`config.mk`:
```
export PLATFORM = asap7
export DESIGN_NAME = flash_op_sequencer
export DESIGN_NICKNAME = d
export VERILOG_FILES = /design/src/rtl/flash_pkg.sv /design/src/rtl/flash_op_sequencer_rr_arbiter2.sv /design/src/rtl/flash_op_sequencer.sv
export SDC_FILE = /design/constraint.sdc
export NUM_CORES = 1
export LEC_CHECK = 0
export BUFFER_PORTS_ARGS = -buffer_cell BUFx4_ASAP7_75t_R
export CORE_MARGIN = 2
export CORE_UTILIZATION = 40
export CORNER = WC
export CTS_BUF_LIST = BUFx16f_ASAP7_75t_R
export CTS_CLUSTER_SIZE = 24
export DETAILED_ROUTE_END_ITERATION = 8
export SETUP_SLACK_MARGIN = 50.0
export SYNTH_ARGS = -nofsm -noshare
export SYNTH_HDL_FRONTEND = slang
export SYNTH_HIERARCHICAL = 1
export SYNTH_MINIMUM_KEEP_SIZE = 0
export SYNTH_SLANG_ARGS = --single-unit
```
`constraint.sdc`:
```
# times in ps, capacitances in fF
create_clock -name CLK -period 1321 [get_ports CLK]
set_clock_uncertainty 20 [all_clocks]
set_input_delay 198.15 -clock CLK [delete_from_list [all_inputs] [get_ports CLK]]
set_output_delay 198.15 -clock CLK [all_outputs]
set_load 10 [all_outputs]
```
`src/rtl/flash_pkg.sv`:
```
// Shared definitions for the flash op sequencer: op codes, command bytes,
// error codes, SR1 bit positions and the per-op step list helpers.
package flash_pkg;

  localparam int unsigned OP_W   = 3;
  localparam int unsigned ADDR_W = 24;
  localparam int unsigned DATA_W = 48;
  localparam int unsigned CMD_W  = 8;
  localparam int unsigned ERR_W  = 2;
  localparam int unsigned STEP_W = 2;

  localparam logic [OP_W-1:0] OP_RDID = 3'd0;
  localparam logic [OP_W-1:0] OP_RSR1 = 3'd1;
  localparam logic [OP_W-1:0] OP_RES  = 3'd2;
  localparam logic [OP_W-1:0] OP_SE   = 3'd3;
  localparam logic [OP_W-1:0] OP_BE   = 3'd4;

  localparam logic [CMD_W-1:0] CMD_RDID = 8'h9F;
  localparam logic [CMD_W-1:0] CMD_RSR1 = 8'h05;
  localparam logic [CMD_W-1:0] CMD_RES  = 8'hAB;
  localparam logic [CMD_W-1:0] CMD_WREN = 8'h06;
  localparam logic [CMD_W-1:0] CMD_SE   = 8'hD8;
  localparam logic [CMD_W-1:0] CMD_BE   = 8'hC7;

  localparam logic [ERR_W-1:0] ERR_OK      = 2'd0;
  localparam logic [ERR_W-1:0] ERR_BADOP   = 2'd1;
  localparam logic [ERR_W-1:0] ERR_WEL     = 2'd2;
  localparam logic [ERR_W-1:0] ERR_TIMEOUT = 2'd3;

  localparam int unsigned SR1_WIP = 0;
  localparam int unsigned SR1_WEL = 1;

  typedef enum logic [2:0] {
    ST_IDLE, ST_DECODE, ST_ISSUE, ST_WAIT_ACK, ST_WAIT_DONE, ST_EVAL, ST_RESP
  } state_e;

  typedef enum logic [1:0] { CHK_NONE, CHK_WEL, CHK_WIP } chk_e;

  typedef struct packed {
    logic [OP_W-1:0]   op;
    logic [ADDR_W-1:0] addr;
  } req_t;

  function automatic logic op_legal(input logic [OP_W-1:0] op);
    return (op <= OP_BE);
  endfunction

  function automatic logic op_is_write(input logic [OP_W-1:0] op);
    return (op == OP_SE) || (op == OP_BE);
  endfunction

  // Write-type ops expand to WREN, WEL check, erase, WIP check.
  function automatic logic [CMD_W-1:0] step_cmd(input logic [OP_W-1:0] op,
                                                input logic [STEP_W-1:0] step);
    logic [CMD_W-1:0] c;
    c = CMD_RSR1;
    case (op)
      OP_RDID: c = CMD_RDID;
      OP_RES:  c = CMD_RES;
      OP_SE, OP_BE: begin
        if (step == 2'd0)      c = CMD_WREN;
        else if (step == 2'd2) c = (op == OP_SE) ? CMD_SE : CMD_BE;
        else                   c = CMD_RSR1;
      end
      default: c = CMD_RSR1;
    endcase
    return c;
  endfunction

  function automatic chk_e step_chk(input logic [OP_W-1:0] op,
                                    input logic [STEP_W-1:0] step);
    chk_e k;
    k = CHK_NONE;
    if (op_is_write(op)) begin
      if (step == 2'd1)      k = CHK_WEL;
      else if (step == 2'd3) k = CHK_WIP;
    end
    return k;
  endfunction

  function automatic logic step_last(input logic [OP_W-1:0] op,
                                     input logic [STEP_W-1:0] step);
    return op_is_write(op) ? (step == 2'd3) : 1'b1;
  endfunction

endpackage

```
`src/rtl/flash_op_sequencer_rr_arbiter2.sv`:
```
// Two-way round-robin arbiter; a tie goes to the requester not granted last.
module rr_arbiter2 (
  input  logic       CLK,
  input  logic       reset,
  input  logic       en,
  input  logic [1:0] req,
  output logic       grant_valid_c,
  output logic       grant_idx_c
);

  logic last_grant;

  always_comb begin
    grant_valid_c = en & (|req);
    grant_idx_c   = 1'b0;
    if (req == 2'b11) grant_idx_c = ~last_grant;
    else              grant_idx_c = req[1];
  end

  always_ff @(posedge CLK) begin
    if (reset)              last_grant <= 1'b1;
    else if (grant_valid_c) last_grant <= grant_idx_c;
  end

endmodule

```
`src/rtl/flash_op_sequencer.sv`:
```
// Arbitrates two requesters and expands their high-level flash ops into the
// memory_controller command/trigger handshake, one response per request.
module flash_op_sequencer
  import flash_pkg::*;
#(
  parameter int unsigned ACK_TIMEOUT = 16,
  parameter bit          QUAD        = 1'b0
) (
  input  logic              CLK,
  input  logic              reset,
  input  logic              req0_valid,
  input  logic [OP_W-1:0]   req0_op,
  input  logic [ADDR_W-1:0] req0_addr,
  output logic              req0_ready,
  output logic              rsp0_valid,
  output logic [DATA_W-1:0] rsp0_data,
  output logic [ERR_W-1:0]  rsp0_err,
  input  logic              req1_valid,
  input  logic [OP_W-1:0]   req1_op,
  input  logic [ADDR_W-1:0] req1_addr,
  output logic              req1_ready,
  output logic              rsp1_valid,
  output logic [DATA_W-1:0] rsp1_data,
  output logic [ERR_W-1:0]  rsp1_err,
  output logic [CMD_W-1:0]  mem_cmd,
  output logic [ADDR_W-1:0] mem_addr,
  output logic [23:0]       mem_val,
  output logic              mem_trig,
  output logic              mem_quad,
  input  logic              mem_busy,
  input  logic [DATA_W-1:0] mem_data
);

  localparam int unsigned CNT_W = $clog2(ACK_TIMEOUT + 1);

  state_e            state, state_d;
  req_t              req_q, req_d;
  logic              gnt_q, gnt_d;
  logic [STEP_W-1:0] step_q, step_d;
  logic [CNT_W-1:0]  ack_cnt_q, ack_cnt_d;
  logic [ERR_W-1:0]  err_q, err_d;
  logic [DATA_W-1:0] cap_q, cap_d;

  logic              req0_ready_d, req1_ready_d, rsp0_valid_d, rsp1_valid_d;
  logic [DATA_W-1:0] rsp0_data_d, rsp1_data_d;
  logic [ERR_W-1:0]  rsp0_err_d, rsp1_err_d;
  logic [CMD_W-1:0]  mem_cmd_d;
  logic [ADDR_W-1:0] mem_addr_d;
  logic              mem_trig_d;

  logic              grant_valid_c, grant_idx_c;
  logic              ack_timeout_c, eval_fail_c;
  logic [ERR_W-1:0]  eval_err_c;
  chk_e              cur_chk_c;

  assign mem_val  = '0;
  assign mem_quad = QUAD;

  rr_arbiter2 u_arb (
    .CLK           (CLK),
    .reset         (reset),
    .en            ((state == ST_IDLE) && !mem_busy),
    .req           ({req1_valid, req0_valid}),
    .grant_valid_c (grant_valid_c),
    .grant_idx_c   (grant_idx_c)
  );

  // Step evaluation and ack timeout
  always_comb begin
    cur_chk_c     = step_chk(req_q.op, step_q);
    ack_timeout_c = ((ack_cnt_q + CNT_W'(1)) == CNT_W'(ACK_TIMEOUT));
    eval_err_c    = ERR_OK;
    if (cur_chk_c == CHK_WEL && !cap_q[SR1_WEL])     eval_err_c = ERR_WEL;
    else if (cur_chk_c == CHK_WIP && cap_q[SR1_WIP]) eval_err_c = ERR_TIMEOUT;
    eval_fail_c   = (eval_err_c != ERR_OK);
  end

  always_ff @(posedge CLK) begin
    if (reset) state <= ST_IDLE;
    else       state <= state_d;
  end

  always_comb begin
    state_d = state;
    case (state)
      ST_IDLE:      if (grant_valid_c) state_d = ST_DECODE;
      ST_DECODE:    state_d = op_legal(req_q.op) ? ST_ISSUE : ST_RESP;
      ST_ISSUE:     state_d = ST_WAIT_ACK;
      ST_WAIT_ACK: begin
        if (mem_busy)           state_d = ST_WAIT_DONE;
        else if (ack_timeout_c) state_d = ST_RESP;
      end
      ST_WAIT_DONE: if (!mem_busy) state_d = ST_EVAL;
      ST_EVAL: begin
        if (eval_fail_c || step_last(req_q.op, step_q)) state_d = ST_RESP;
        else                                             state_d = ST_ISSUE;
      end
      ST_RESP:      state_d = ST_IDLE;
      default:      state_d = ST_IDLE;
    endcase
  end

  always_comb begin
    req_d        = req_q;
    gnt_d        = gnt_q;
    step_d       = step_q;
    ack_cnt_d    = ack_cnt_q;
    err_d        = err_q;
    cap_d        = cap_q;
    req0_ready_d = 1'b0;
    req1_ready_d = 1'b0;
    rsp0_valid_d = 1'b0;
    rsp1_valid_d = 1'b0;
    rsp0_data_d  = rsp0_data;
    rsp1_data_d  = rsp1_data;
    rsp0_err_d   = rsp0_err;
    rsp1_err_d   = rsp1_err;
    mem_cmd_d    = mem_cmd;
    mem_addr_d   = mem_addr;
    mem_trig_d   = mem_trig;
    case (state)
      ST_IDLE: begin
        if (grant_valid_c) begin
          req_d.op     = grant_idx_c ? req1_op : req0_op;
          req_d.addr   = grant_idx_c ? req1_addr : req0_addr;
          gnt_d        = grant_idx_c;
          req0_ready_d = !grant_idx_c;
          req1_ready_d = grant_idx_c;
          step_d       = '0;
          err_d        = ERR_OK;
          cap_d        = '0;
        end
      end
      ST_DECODE: if (!op_legal(req_q.op)) err_d = ERR_BADOP;
      ST_ISSUE: begin
        mem_cmd_d  = step_cmd(req_q.op, step_q);
        mem_addr_d = (req_q.op == OP_SE) ? req_q.addr : '0;
        mem_trig_d = 1'b1;
        ack_cnt_d  = '0;
      end
      ST_WAIT_ACK: begin
        if (mem_busy) begin
          mem_trig_d = 1'b0;
        end else if (ack_timeout_c) begin
          mem_trig_d = 1'b0;
          err_d      = ERR_TIMEOUT;
        end else begin
          ack_cnt_d  = ack_cnt_q + CNT_W'(1);
        end
      end
      ST_WAIT_DONE: if (!mem_busy) cap_d = mem_data;
      ST_EVAL: begin
        if (eval_fail_c) err_d  = eval_err_c;
        else             step_d = step_q + STEP_W'(1);
      end
      ST_RESP: begin
        if (gnt_q) begin
          rsp1_valid_d = 1'b1;
          rsp1_data_d  = cap_q;
          rsp1_err_d   = err_q;
        end else begin
          rsp0_valid_d = 1'b1;
          rsp0_data_d  = cap_q;
          rsp0_err_d   = err_q;
        end
      end
      default: ;
    endcase
  end

  always_ff @(posedge CLK) begin
    if (reset) begin
      req_q      <= '0;
      gnt_q      <= 1'b0;
      step_q     <= '0;
      ack_cnt_q  <= '0;
      err_q      <= ERR_OK;
      cap_q      <= '0;
      req0_ready <= 1'b0;
      req1_ready <= 1'b0;
      rsp0_valid <= 1'b0;
      rsp1_valid <= 1'b0;
      rsp0_data  <= '0;
      rsp1_data  <= '0;
      rsp0_err   <= '0;
      rsp1_err   <= '0;
      mem_cmd    <= '0;
      mem_addr   <= '0;
      mem_trig   <= 1'b0;
    end else begin
      req_q      <= req_d;
      gnt_q      <= gnt_d;
      step_q     <= step_d;
      ack_cnt_q  <= ack_cnt_d;
      err_q      <= err_d;
      cap_q      <= cap_d;
      req0_ready <= req0_ready_d;
      req1_ready <= req1_ready_d;
      rsp0_valid <= rsp0_valid_d;
      rsp1_valid <= rsp1_valid_d;
      rsp0_data  <= rsp0_data_d;
      rsp1_data  <= rsp1_data_d;
      rsp0_err   <= rsp0_err_d;
      rsp1_err   <= rsp1_err_d;
      mem_cmd    <= mem_cmd_d;
      mem_addr   <= mem_addr_d;
      mem_trig   <= mem_trig_d;
    end
  end

endmodule

```
== Word level (Yosys, flattened, before mapping) ==
Cells that the tools add are included.
W data, S select, Z words.
Storage, ports and cells
  bits of input ports: 107
  logic and storage cells: 123
  output and inout port bits: 162
  register bits after elaboration: 226
Cells by class
  order comparisons: 1
  add/sub/neg operators: 2
  bitwise gates (word level): 6
  eq/ne operators: 25
  mux-type cells: 40
  reductions and logical operators: 29
Operators with widths (number)
  $mux W48: 2
  $pmux W48 S2: 1
  $mux W24: 2
  $pmux W8 S3: 1
  $mux W2: 11
  $mux W3: 7
  $pmux W3 S6: 1
  $mux W8: 2
  $ne A2 B2 Y1 const B: 8
  $mux W5: 3
  $eq A3 B2 Y1 const B: 4
  $eq A3 B3 Y1 const B: 4
  $reduce_and A3 Y1: 4
  $pmux W5 S2: 1
  $eq A2 B2 Y1 const B: 4
  $pmux W2 S4: 1
  $reduce_and A2 Y1: 4
  $reduce_bool A2 Y1: 4
  $logic_not A3 Y1: 2
  $mux W1: 6
  $reduce_and A6 Y1: 1
  $reduce_or A2 Y1: 3
  $add A5 B1 Y5 const B: 1
  $eq A5 B5 Y1 const B: 1
  other kinds (15): 25

== Depth between registers and ports, before layout ==
Gate-level depths: netlist of run 1.
  depth in word-level cells: 12
  gate-level depth with buffers: 10
  depth with buffers taken out: 8

== Modules after synthesis ==
The synthesis of run 1 kept the hierarchy.
By module, submodules not included
  flash_op_sequencer: area each 151.165 sq um, sequential area each 65.610 sq um, instances 1, cells each 1188
  rr_arbiter2: area each 0.904 sq um, sequential area each 0.292 sq um, instances 1, cells each 9

== Least setup slack after synthesis of run 1 ==
OpenSTA, ideal clock, no wires.
  kind: in2reg
  start point: input mem_busy
  end point: register err_q[1]
  stages: 8
  library setup time: 29.8 ps
  path buffers: 0
  slack: 761.7 ps
  data arrival time: 509.5 ps
  data required time: 1271.2 ps
  cells stage by stage: INVx1 AND3x1 OA21x2 AND4x2 AO31x2 AO221x1 NAND3x1 AOI211x1
On the way
  word-level cells in the longest chain between the ends: 5
  elaborated cells on any way between the ends: 6
  classes of those cells: eq/ne: 2; bitwise: 1; reduce/logical: 3
Ends and longest elaborated chain
  start, declared: line flash_op_sequencer.sv:30  | input logic mem_busy,
  $logic_not A1 Y1
  $logic_and A1 B1 Y1: line flash_op_sequencer.sv:62  | .en ((state == ST_IDLE) && !mem_busy),
  $and A1 B1 Y1: line flash_op_sequencer_rr_arbiter2.sv:14  | grant_valid_c = en & (|req);
  named net grant_valid_c: line flash_op_sequencer.sv:51  | logic grant_valid_c, grant_idx_c;
  $ne A2 B2 Y1 (no line)
  $reduce_and A6 Y1 (no line)
  end signal, assigned: line flash_op_sequencer.sv:195  | err_q <= err_d;
  end, declared: line flash_op_sequencer.sv:41  | logic [ERR_W-1:0] err_q, err_d;
The timed path passes the listed nets, and every way through them passes these cells.
A chain may end at the register's enable or synchronous reset.

== Final worst setup path of run 1 ==
  start point: register state[1]
  end point: register rsp0_data[4]
On the way
  word-level cells in the longest chain between the ends: 2
Ends and longest elaborated chain
  start, declared: line flash_op_sequencer.sv:36  | state_e state, state_d;
  start signal, assigned: line flash_op_sequencer.sv:80  | else state <= state_d;
  $eq A3 B3 Y1: line flash_op_sequencer.sv:121  | case (state)
  $reduce_and A2 Y1 (no line)
  end signal, assigned: line flash_op_sequencer.sv:201  | rsp0_data <= rsp0_data_d;
  end, declared: line flash_op_sequencer.sv:16  | output logic [DATA_W-1:0] rsp0_data,
No other way between the ends.

==> metrics.cfg, run 1 <==
[run_status]
outcome = finished clean

[die]
die_y_um = 23.5
core-area_um2 = 373
num_rows = 71
die_w_um = 23.5
start_util_pct = 40.8
io_pins = 269
dieArea_um2 = 552

[layout]
antenna_cells = 0
syn2layout_area_growth_pct = 12.4
regArea_um2 = 65.9
drive_gt1_share_pct = 39.0
multi_input_area_um2 = 58.0
final_nets = 1382
finish.utilization_pct = 45.9
instances_no_fill = 1425
final_cell_area_um2 = 171
fillCellCount = 1875

[placement]
place_hpwl_um = 2540
placed_area_um2 = 165
dp.cells = 1400
routabilityCongestion = 0.563
portBuffers = 243

[global_route]
grt_pass1_wl_um = 5380
grt_pass1_vias = 9113
gr-total-overflow = 0
grt_max_degree = 98
grtUsageTotal_pct = 7.49

[critical_path]
cp_max_fo = 68
cp-start-kind = flop
reg2regPathDepth = 5
cp.required_ps = 1373
critPathArrivalTime_ps = 814
path_class = reg -> reg
end_kind = flop

[clock_network]
holdBufCountCts = 0
clk_pin_slew_ps = 23
ctsResizeCount = 0
cts-root-buf = BUFx16f
clk_latency_ps = 95
numCtsBuffers = 15
htreeDepth = 1
cts_tree = done
cts_sinks = 226
postCtsSetupBuffers = 0
cts.path.max_buffers = 3

[detailed_routing]
viasPerCell = 6.98
firstDrtPassIters = 4
drc = 0
vias = 9942
wirelength_um = 3610
drt-initial-drc-count = 289
ant_nets = 0
wl_per_cell_um = 2.53

[sta]
tightest_slew_ps = 260
finalHoldViolCount = 0
max_clock_freq_mhz = 1310
min_period_ps = 763
grt_setup_unrepaired = no
finalCritPeriodShare_pct = 57.7
maxSlewViolCount = 0
setup_tns_ps = 0
slew_headroom_pct = 18.8
finalSetupViolCount = 0

[yosys]
ys_types = 39
yosysWarnings = 33
yosysSeqAreaShare_pct = 43.3
syn_inst = 1197
syn_area_um2 = 152
avgSynthCellArea_um2 = 0.127
ys_seq_elements = 226

[min_path]
hold_depth = 1
hold_path_class = reg -> reg

[power]
ir_drop_uv = 991
power_mw = 0.436
cellPowerDensity_mw_per_mm2 = 2550
leakagePower_nw = 2560

[run]
max-cap-violations = 0

## final cells by class
cell class                 count  share of cell area [%]
tap                          142                    2.42
tie                           25                   0.640
clock buffer                  15                    2.81
timing repair buffer         253                    14.9
sequential                   226                    38.6
clock inverter                10                   0.640
inverter                     233                    6.05
multi-input combinational    521                    33.9
## stage by stage
step / worst slack [ps] / hold slack (ps)
after global placement: 557 / 57.8
after CTS: 564 / 54.1
final: 558 / 54.7
after global routing: 524 / 59.6
after detailed placement: 553 / 57.6
after floorplan: 762 / 55.0
## cell families after synthesis
family                 count (synthesis)  synth area share, %
AOI/OAI and AO/OA                    376                 29.1
buffers and inverters                449                 18.5
DFF                                  226                 43.3
other                                  1               0.0288
and+or+nand+nor                      145                 9.04
## cells in the mapped netlist
cell type,count,share of area [%]
NAND3x1,2,0.21
BUFx3,83,4.8
OAI21x1,1,0.077
TIELOx1,1,0.029
NOR2x1,5,0.29
OA31x2,2,0.29
OR4x1,2,0.13
AO21x2,1,0.067
INVx5,1,0.067
NOR2x2,1,0.096
OR3x1,8,0.46
AOI221x1,1,0.13
OA211x2,134,10
AOI211x1,32,3.7
AO221x1,2,0.19
NOR3x1,3,0.32
AND5x1,1,0.077
AND2x2,53,3.0
AOI21x1,4,0.31
NAND2x2,2,0.19
AND3x1,12,0.69
BUFx6f,4,0.38
BUFx2,125,6.0
OA21x2,10,0.67
NAND2x1,37,2.1
BUFx12f,3,0.52
AO21x1,114,6.6
INVx1,231,6.6
AND2x4,4,0.38
AND4x2,3,0.23
AO22x1,48,4.1
INVx2,1,0.038
DFFHQNx1,226,43
OR2x2,9,0.52
AND4x1,2,0.13
BUFx4f,1,0.077
AO31x2,2,0.31
OAI22x1,25,2.4
AND3x4,1,0.13
## routing by layer
metal	track usage [%]	routed length, µm	vias to the layer above
M1	-	-	3946
M5	2.15	172	0
M7	0	0	-
M6	0	0	0
M4	3.52	407	153
M3	14.0	1570	557
M2	17.1	1460	5286
## placed cells by master (no fill, tap or decap), types with 3 or more instances in the layout
cell,n
BUFx4,243
INVx1,234
DFFHQNx1,225
OA211x2,134
AO21x1,113
AND2x2,53
AO22x1,48
NAND2x1,37
AOI211x1,32
OAI22x1,25
TIELOx1,25
BUFx16f,15
AND3x1,12
OA21x2,10
OR2x2,9
OR3x1,8
BUFx2,8
NOR2x1,5
INVx2,4
AOI21x1,4
AND2x4,4
AND4x2,3
NOR3x1,3
## sequential cells by signal, indices dropped and copies added, names as in the netlist, 3 cells and up
signal and cells:
ack_cnt_q 5, cap_q 48, mem_addr 24, mem_cmd 8, req_q 27, rsp0_data 48, rsp1_data 48, state 3
## worst max-delay path, stage by stage, from the launching register on
cell and delay [ps]:
DFFHQNx1 133, INVx1 88, AND3x4 117, NAND2x1 130, BUFx2 140, OA211x2 75
## where the power goes
part	internal, mW	total, mW	switching (mW)
sequential	0.189	0.202	0.0131
clock	0.0634	0.121	0.0575
combinational	0.0436	0.112	0.0670
## final timing paths
kind              slack, ps           end      start
setup reg to reg        558  rsp0_data[4]   state[1]
setup / recovery        558  rsp0_data[4]   state[1]
hold / removal           55  mem_addr[21]  req_q[21]
hold reg to reg          55  mem_addr[21]  req_q[21]
Power figures use the tool's default switching activity.
==> run 2, diff against run 1 <==
Settings changed: PLACE_DENSITY set to 0.66.
Clock period 1321 ps to 670 ps, I/O delays scaled along.
==> run 2 against run 1 <==
  * Utilization rose by 0.19 points
  * Flip-flop and latch count is the same
  * Combinational power increased by 100%
  * Hold slack got worse by 14 ps
  * Critical path type unchanged
  * Largest cell class unchanged
  * Highest routed layer unchanged
==> metrics.cfg, run 2 (synthesized netlist as in run 1, its figures left out) <==
[sta]
slew_headroom_pct = 18.7
finalHoldViolCount = 0
setup_tns_ps = 0
finalSetupViolCount = 0
max_clock_freq_mhz = 1800
min_period_ps = 555
maxSlewViolCount = 0
tightest_slew_ps = 260
grt_setup_unrepaired = no
finalCritPeriodShare_pct = 82.9

[global_route]
grt_max_degree = 65
grtUsageTotal_pct = 7.35
gr-total-overflow = 0
grt_pass1_wl_um = 5310
grt_pass1_vias = 9009

[run]
max-cap-violations = 0

[critical_path]
path_class = reg -> reg
end_kind = flop
critPathMaxStageDelay_ps = 131
cp.required_ps = 732
ff2ff_setup_slack_ps = 115
reg2regPathDepth = 6
cp_slowest_cell = DFFHQNx1
r2r_end = gnt_q
cp_cell_sequence = AND3x1 -> OA21x2 -> INVx1 -> OR4x1 -> BUFx3 -> OA211x2
cp_max_fo = 13
critPathArrivalTime_ps = 617
cp-start-kind = flop
r2r-start = state[1]

[power]
leakagePower_nw = 2590
cellPowerDensity_mw_per_mm2 = 4990
power_mw = 0.856
ir_drop_uv = 2130

[layout]
final_common_cell = BUFx4
mostFrequentLayoutCells = BUFx4 (243), INVx1 (231), DFFHQNx1 (225)
antenna_cells = 0
instances_no_fill = 1437
syn2layout_area_growth_pct = 12.9
final_nets = 1394
finish.utilization_pct = 46.1
fillCellCount = 1848
drive_gt1_share_pct = 39.8
largestRegisters = cap_q x48, rsp0_data x48, rsp1_data x48
final_cell_area_um2 = 172

[detailed_routing]
drt-initial-drc-count = 248
drc = 0
wl_per_cell_um = 2.45
firstDrtPassIters = 4
viasPerCell = 6.96
ant_nets = 0
vias = 10000
wirelength_um = 3520

[die]
dieArea_um2 = 552
die_w_um = 23.5
io_pins = 269
core-area_um2 = 373
num_rows = 71
start_util_pct = 40.8
die_y_um = 23.5

[clock_network]
cts_sinks = 226
clk_pin_slew_ps = 24
ctsResizeCount = 0
htreeDepth = 1
numCtsBuffers = 14
clk_latency_ps = 94
cts.path.max_buffers = 3
cts_tree = done
cts-root-buf = BUFx16f
holdBufCountCts = 0
postCtsSetupBuffers = 0

[min_path]
holdPathEnd = req_q[19]
min_from = reset
hold_path_class = in -> reg
hold_depth = 2

[placement]
routabilityCongestion = 0.551
portBuffers = 243
place_hpwl_um = 2520
dp.cells = 1413
placed_area_um2 = 166

[run_status]
outcome = finished clean

## run 2: cell count changes in the layout (fill, tap and decap cells not counted), sizes merged
cell     previous run  this run
INV               241       242
BUF               268       281
CKINVDC             2         0
## run 2: worst max-delay path by stage
stage / startpoint / to / slack [ps] / depth (start not counted)
2_1_floorplan: state[0] / err_q[1] / 181 / 9
3_3_place_gp: mem_busy / gnt_q / 96 / 8
3_5_place_dp: mem_busy / gnt_q / 90 / 8
4_1_cts: state[1] / gnt_q / 109 / 6
5_1_grt: state[1] / gnt_q / 91 / 6
6_report: state[1] / gnt_q / 115 / 6
## run 2: worst max-delay path, delay by kind of cell (launching register included)
family | cells | cell delay [ps]
simple gates | 2 | 195
flops | 1 | 131
compound gates | 2 | 98
buf+inv | 2 | 96
## run 2: area by class of cell
cell class | count | area, µm² | share of cell area, %
Tie cell | 25 | 1.09 | 0.637
Multi-Input combinational cell | 521 | 58.0 | 33.8
Timing Repair Buffer | 266 | 26.8 | 15.6
Inverter | 233 | 10.3 | 6.02
Tap cell | 142 | 4.14 | 2.41
Clock inverter | 9 | 0.569 | 0.331
Sequential cell | 226 | 65.9 | 38.4
Clock buffer | 15 | 4.81 | 2.80
## run 2: power breakdown
group	switching, mW	internal (mW)	total [mW]
sequential	0.0208	0.372	0.393
clock	0.110	0.124	0.234
combinational	0.138	0.0889	0.229
total	0.269	0.585	0.856
## run 2: routing by layer
metal  vias up  global-route usage, %  wire length (µm)
M1        3970                      -                 -
M3         580                   13.3              1510
M4         166                   3.72               407
M6           0                      0                 0
M7           -                      0                 0
M5           0                   2.27               178
M2        5292                   16.9              1420
## run 2: through the flow
stage / hold WS [ps] / setup slack, ps
CTS: 37.9 / 109
global placement: 57.7 / 95.5
finish: 40.9 / 115
detailed placement: 57.4 / 89.9
floorplan: 55.0 / 181
global route: 39.0 / 90.6
==> run 3, diff against run 2 <==
Clock period 670 ps to 460 ps, I/O delays scaled along.
==> run 3 against run 2 <==
  * Hold slack got worse by 21 ps
  * Total power increased by 52%
  * Worst setup slack worse by 100 ps
  * Critical path depth grew 2
  * Sequential power increased by 44%
  * Sequential share of layout area decreased by 1.1 points
  * Non-clock buffer count grew 36
  * Final area is 2.9% higher
  * Fmax grew 24%
  * Global-route usage increased by 0.066 points
  * Largest power group unchanged
  * Highest routed layer unchanged
==> metrics.cfg, run 3 (synthesized netlist as in run 1, its figures left out) <==
[run_status]
outcome = finished clean

[detailed_routing]
wirelength_um = 3570
vias = 10200
ant_nets = 0
wl_m3_um = 1550
drc = 0
drt-initial-drc-count = 278
wl_per_cell_um = 2.42
firstDrtPassIters = 4
viasPerCell = 6.97
dr_wl_m4_um = 435
wl_m2_um = 1400

[layout]
drive_gt1_share_pct = 42.2
fillCellCount = 1831
final_common_cell = BUFx4
antenna_cells = 0
finish.utilization_pct = 47.4
final_nets = 1430
mostFrequentLayoutCells = BUFx4 (243), INVx1 (229), DFFHQNx1 (225)
largestRegisters = cap_q x48, rsp0_data x48, rsp1_data x48
syn2layout_area_growth_pct = 16.1

[power]
leakagePower_nw = 2740
p_sw_mw = 0.401
p_seq_share_pct = 43.7
cellPowerDensity_mw_per_mm2 = 7340
ir_drop_uv = 2770
pwr-share-clk_pct = 26.0
p_int_mw = 0.894
switching_share_pct = 30.9
power_frac_comb_pct = 30.3

[clock_network]
htreeDepth = 1
cts-root-buf = BUFx16f
cts_sinks = 226
clk_pin_slew_ps = 23
clk_latency_ps = 94
cts.path.max_buffers = 3
numCtsBuffers = 14
cts_tree = done

[critical_path]
cp_cell_sequence = AND2x4 -> AND3x1 -> OA21x2 -> AND4x2 -> NOR2x2 -> BUFx6f -> AO22x1 -> AND2x2
critPathTopFamily = simple AND/OR/NAND/NOR gates
cp-start-kind = flop
path_class = reg -> reg
r2r_end = cap_q[8]
path_buf_inv = 1
cp_max_fo = 19
reg2regPathDepth = 8
critPathArrivalTime_ps = 512
critPathMaxStageDelay_ps = 86
r2r-start = state[0]
cp.required_ps = 524
end_kind = flop
ff2ff_setup_slack_ps = 12
cp_slowest_cell = DFFHQNx1

[die]
num_rows = 71
start_util_pct = 40.8
core-area_um2 = 373
die_y_um = 23.5
dieArea_um2 = 552
die_w_um = 23.5
io_pins = 269

[min_path]
hold_depth = 3
holdPathEnd = ack_cnt_q[3]
min_from = reset
hold_path_class = in -> reg

[global_route]
grt_pass1_vias = 9323
grtUsageTotal_pct = 7.42
gr-total-overflow = 0
grt_pass1_wl_um = 5380
grt_max_degree = 53

[sta]
min_period_ps = 448
setup_slack_ps = 11.9
tightest_slew_ps = 143
max_clock_freq_mhz = 2230
finalSetupViolCount = 0
slew_headroom_pct = 55.3
finalHoldViolCount = 0
finalCritPeriodShare_pct = 97.4
grt_setup_unrepaired = yes
maxSlewViolCount = 0

[placement]
place_hpwl_um = 2620
routabilityCongestion = 0.552
portBuffers = 243
pre_cts_slack_ps = -0.290

[run]
max-cap-violations = 0

==> run 3: what timing repair did <==
action | CTS | global route
resized for setup | 26 | 23
hold buffers | 1 | 0
hold endpoints to repair | 1 | 0
pin swaps | 5 | 6
endpoints found under the setup margin | 211 | 200
cloned | 0 | 1
setup buffers | 6 | 4
==> run 3: tightest hold or removal path, delay by kind of cell <==
kind	cells	cell delay, ps
buffers and inverters	1	38
AO/OA/AOI/OAI	2	46
==> run 3: how the worst max path moves through the flow <==
stage	startpoint	endpoint	slack [ps]	depth (start not counted)
6_report	state[0]	cap_q[8]	12	8
5_1_grt	state[2]	cap_q[9]	-1	8
4_1_cts	state[2]	err_q[1]	13	8
3_5_place_dp	mem_busy	err_q[1]	-0.3	9
3_3_place_gp	mem_busy	err_q[1]	7	9
2_1_floorplan	state[2]	err_q[1]	-14	9
==> run 3: cell type report <==
type / count / area [µm²] / share of cell area (%)
inverter: 233 / 10.4 / 5.86
timing repair buffer: 302 / 31.7 / 17.9
sequential: 226 / 65.9 / 37.3
multi-input combinational: 521 / 58.2 / 33.0
clock inverter: 7 / 0.394 / 0.223
tap: 142 / 4.14 / 2.34
clock buffer: 15 / 4.81 / 2.72
tie: 25 / 1.09 / 0.619
==> run 3: metrics by stage <==
stage                     hold WS [ps]  power [mW]  std cells  TNS [ps]  instance area [µm²]
after floorplan                   55.0       0.888       1221      -273                  153
after global placement            58.0       0.947       1437         0                  169
after detailed placement          57.5       0.948       1437    -0.290                  169
after CTS                         15.6        1.29       1466         0                  175
after global routing              19.2        1.34       1471     -3.36                  177
final                             20.2        1.30       1471         0                  177
==> run 3: power by group through the flow <==
| stage | registers, mW | logic [mW] | clock network, mW |
|---|---|---|---|
| after global routing | 0.569 | 0.412 | 0.355 |
| final | 0.567 | 0.393 | 0.337 |
| after floorplan | 0.580 | 0.309 | 0 |
| after global placement | 0.583 | 0.364 | 0 |
| after CTS | 0.567 | 0.378 | 0.341 |
| after detailed placement | 0.583 | 0.365 | 0 |
==> run 3: routing by layer <==
metal	GRT usage (%)	part of all wire, %
M4	3.61	12
M7	0	0
M2	16.6	39
M5	2.16	4.9
M6	0	0
M3	14.0	44
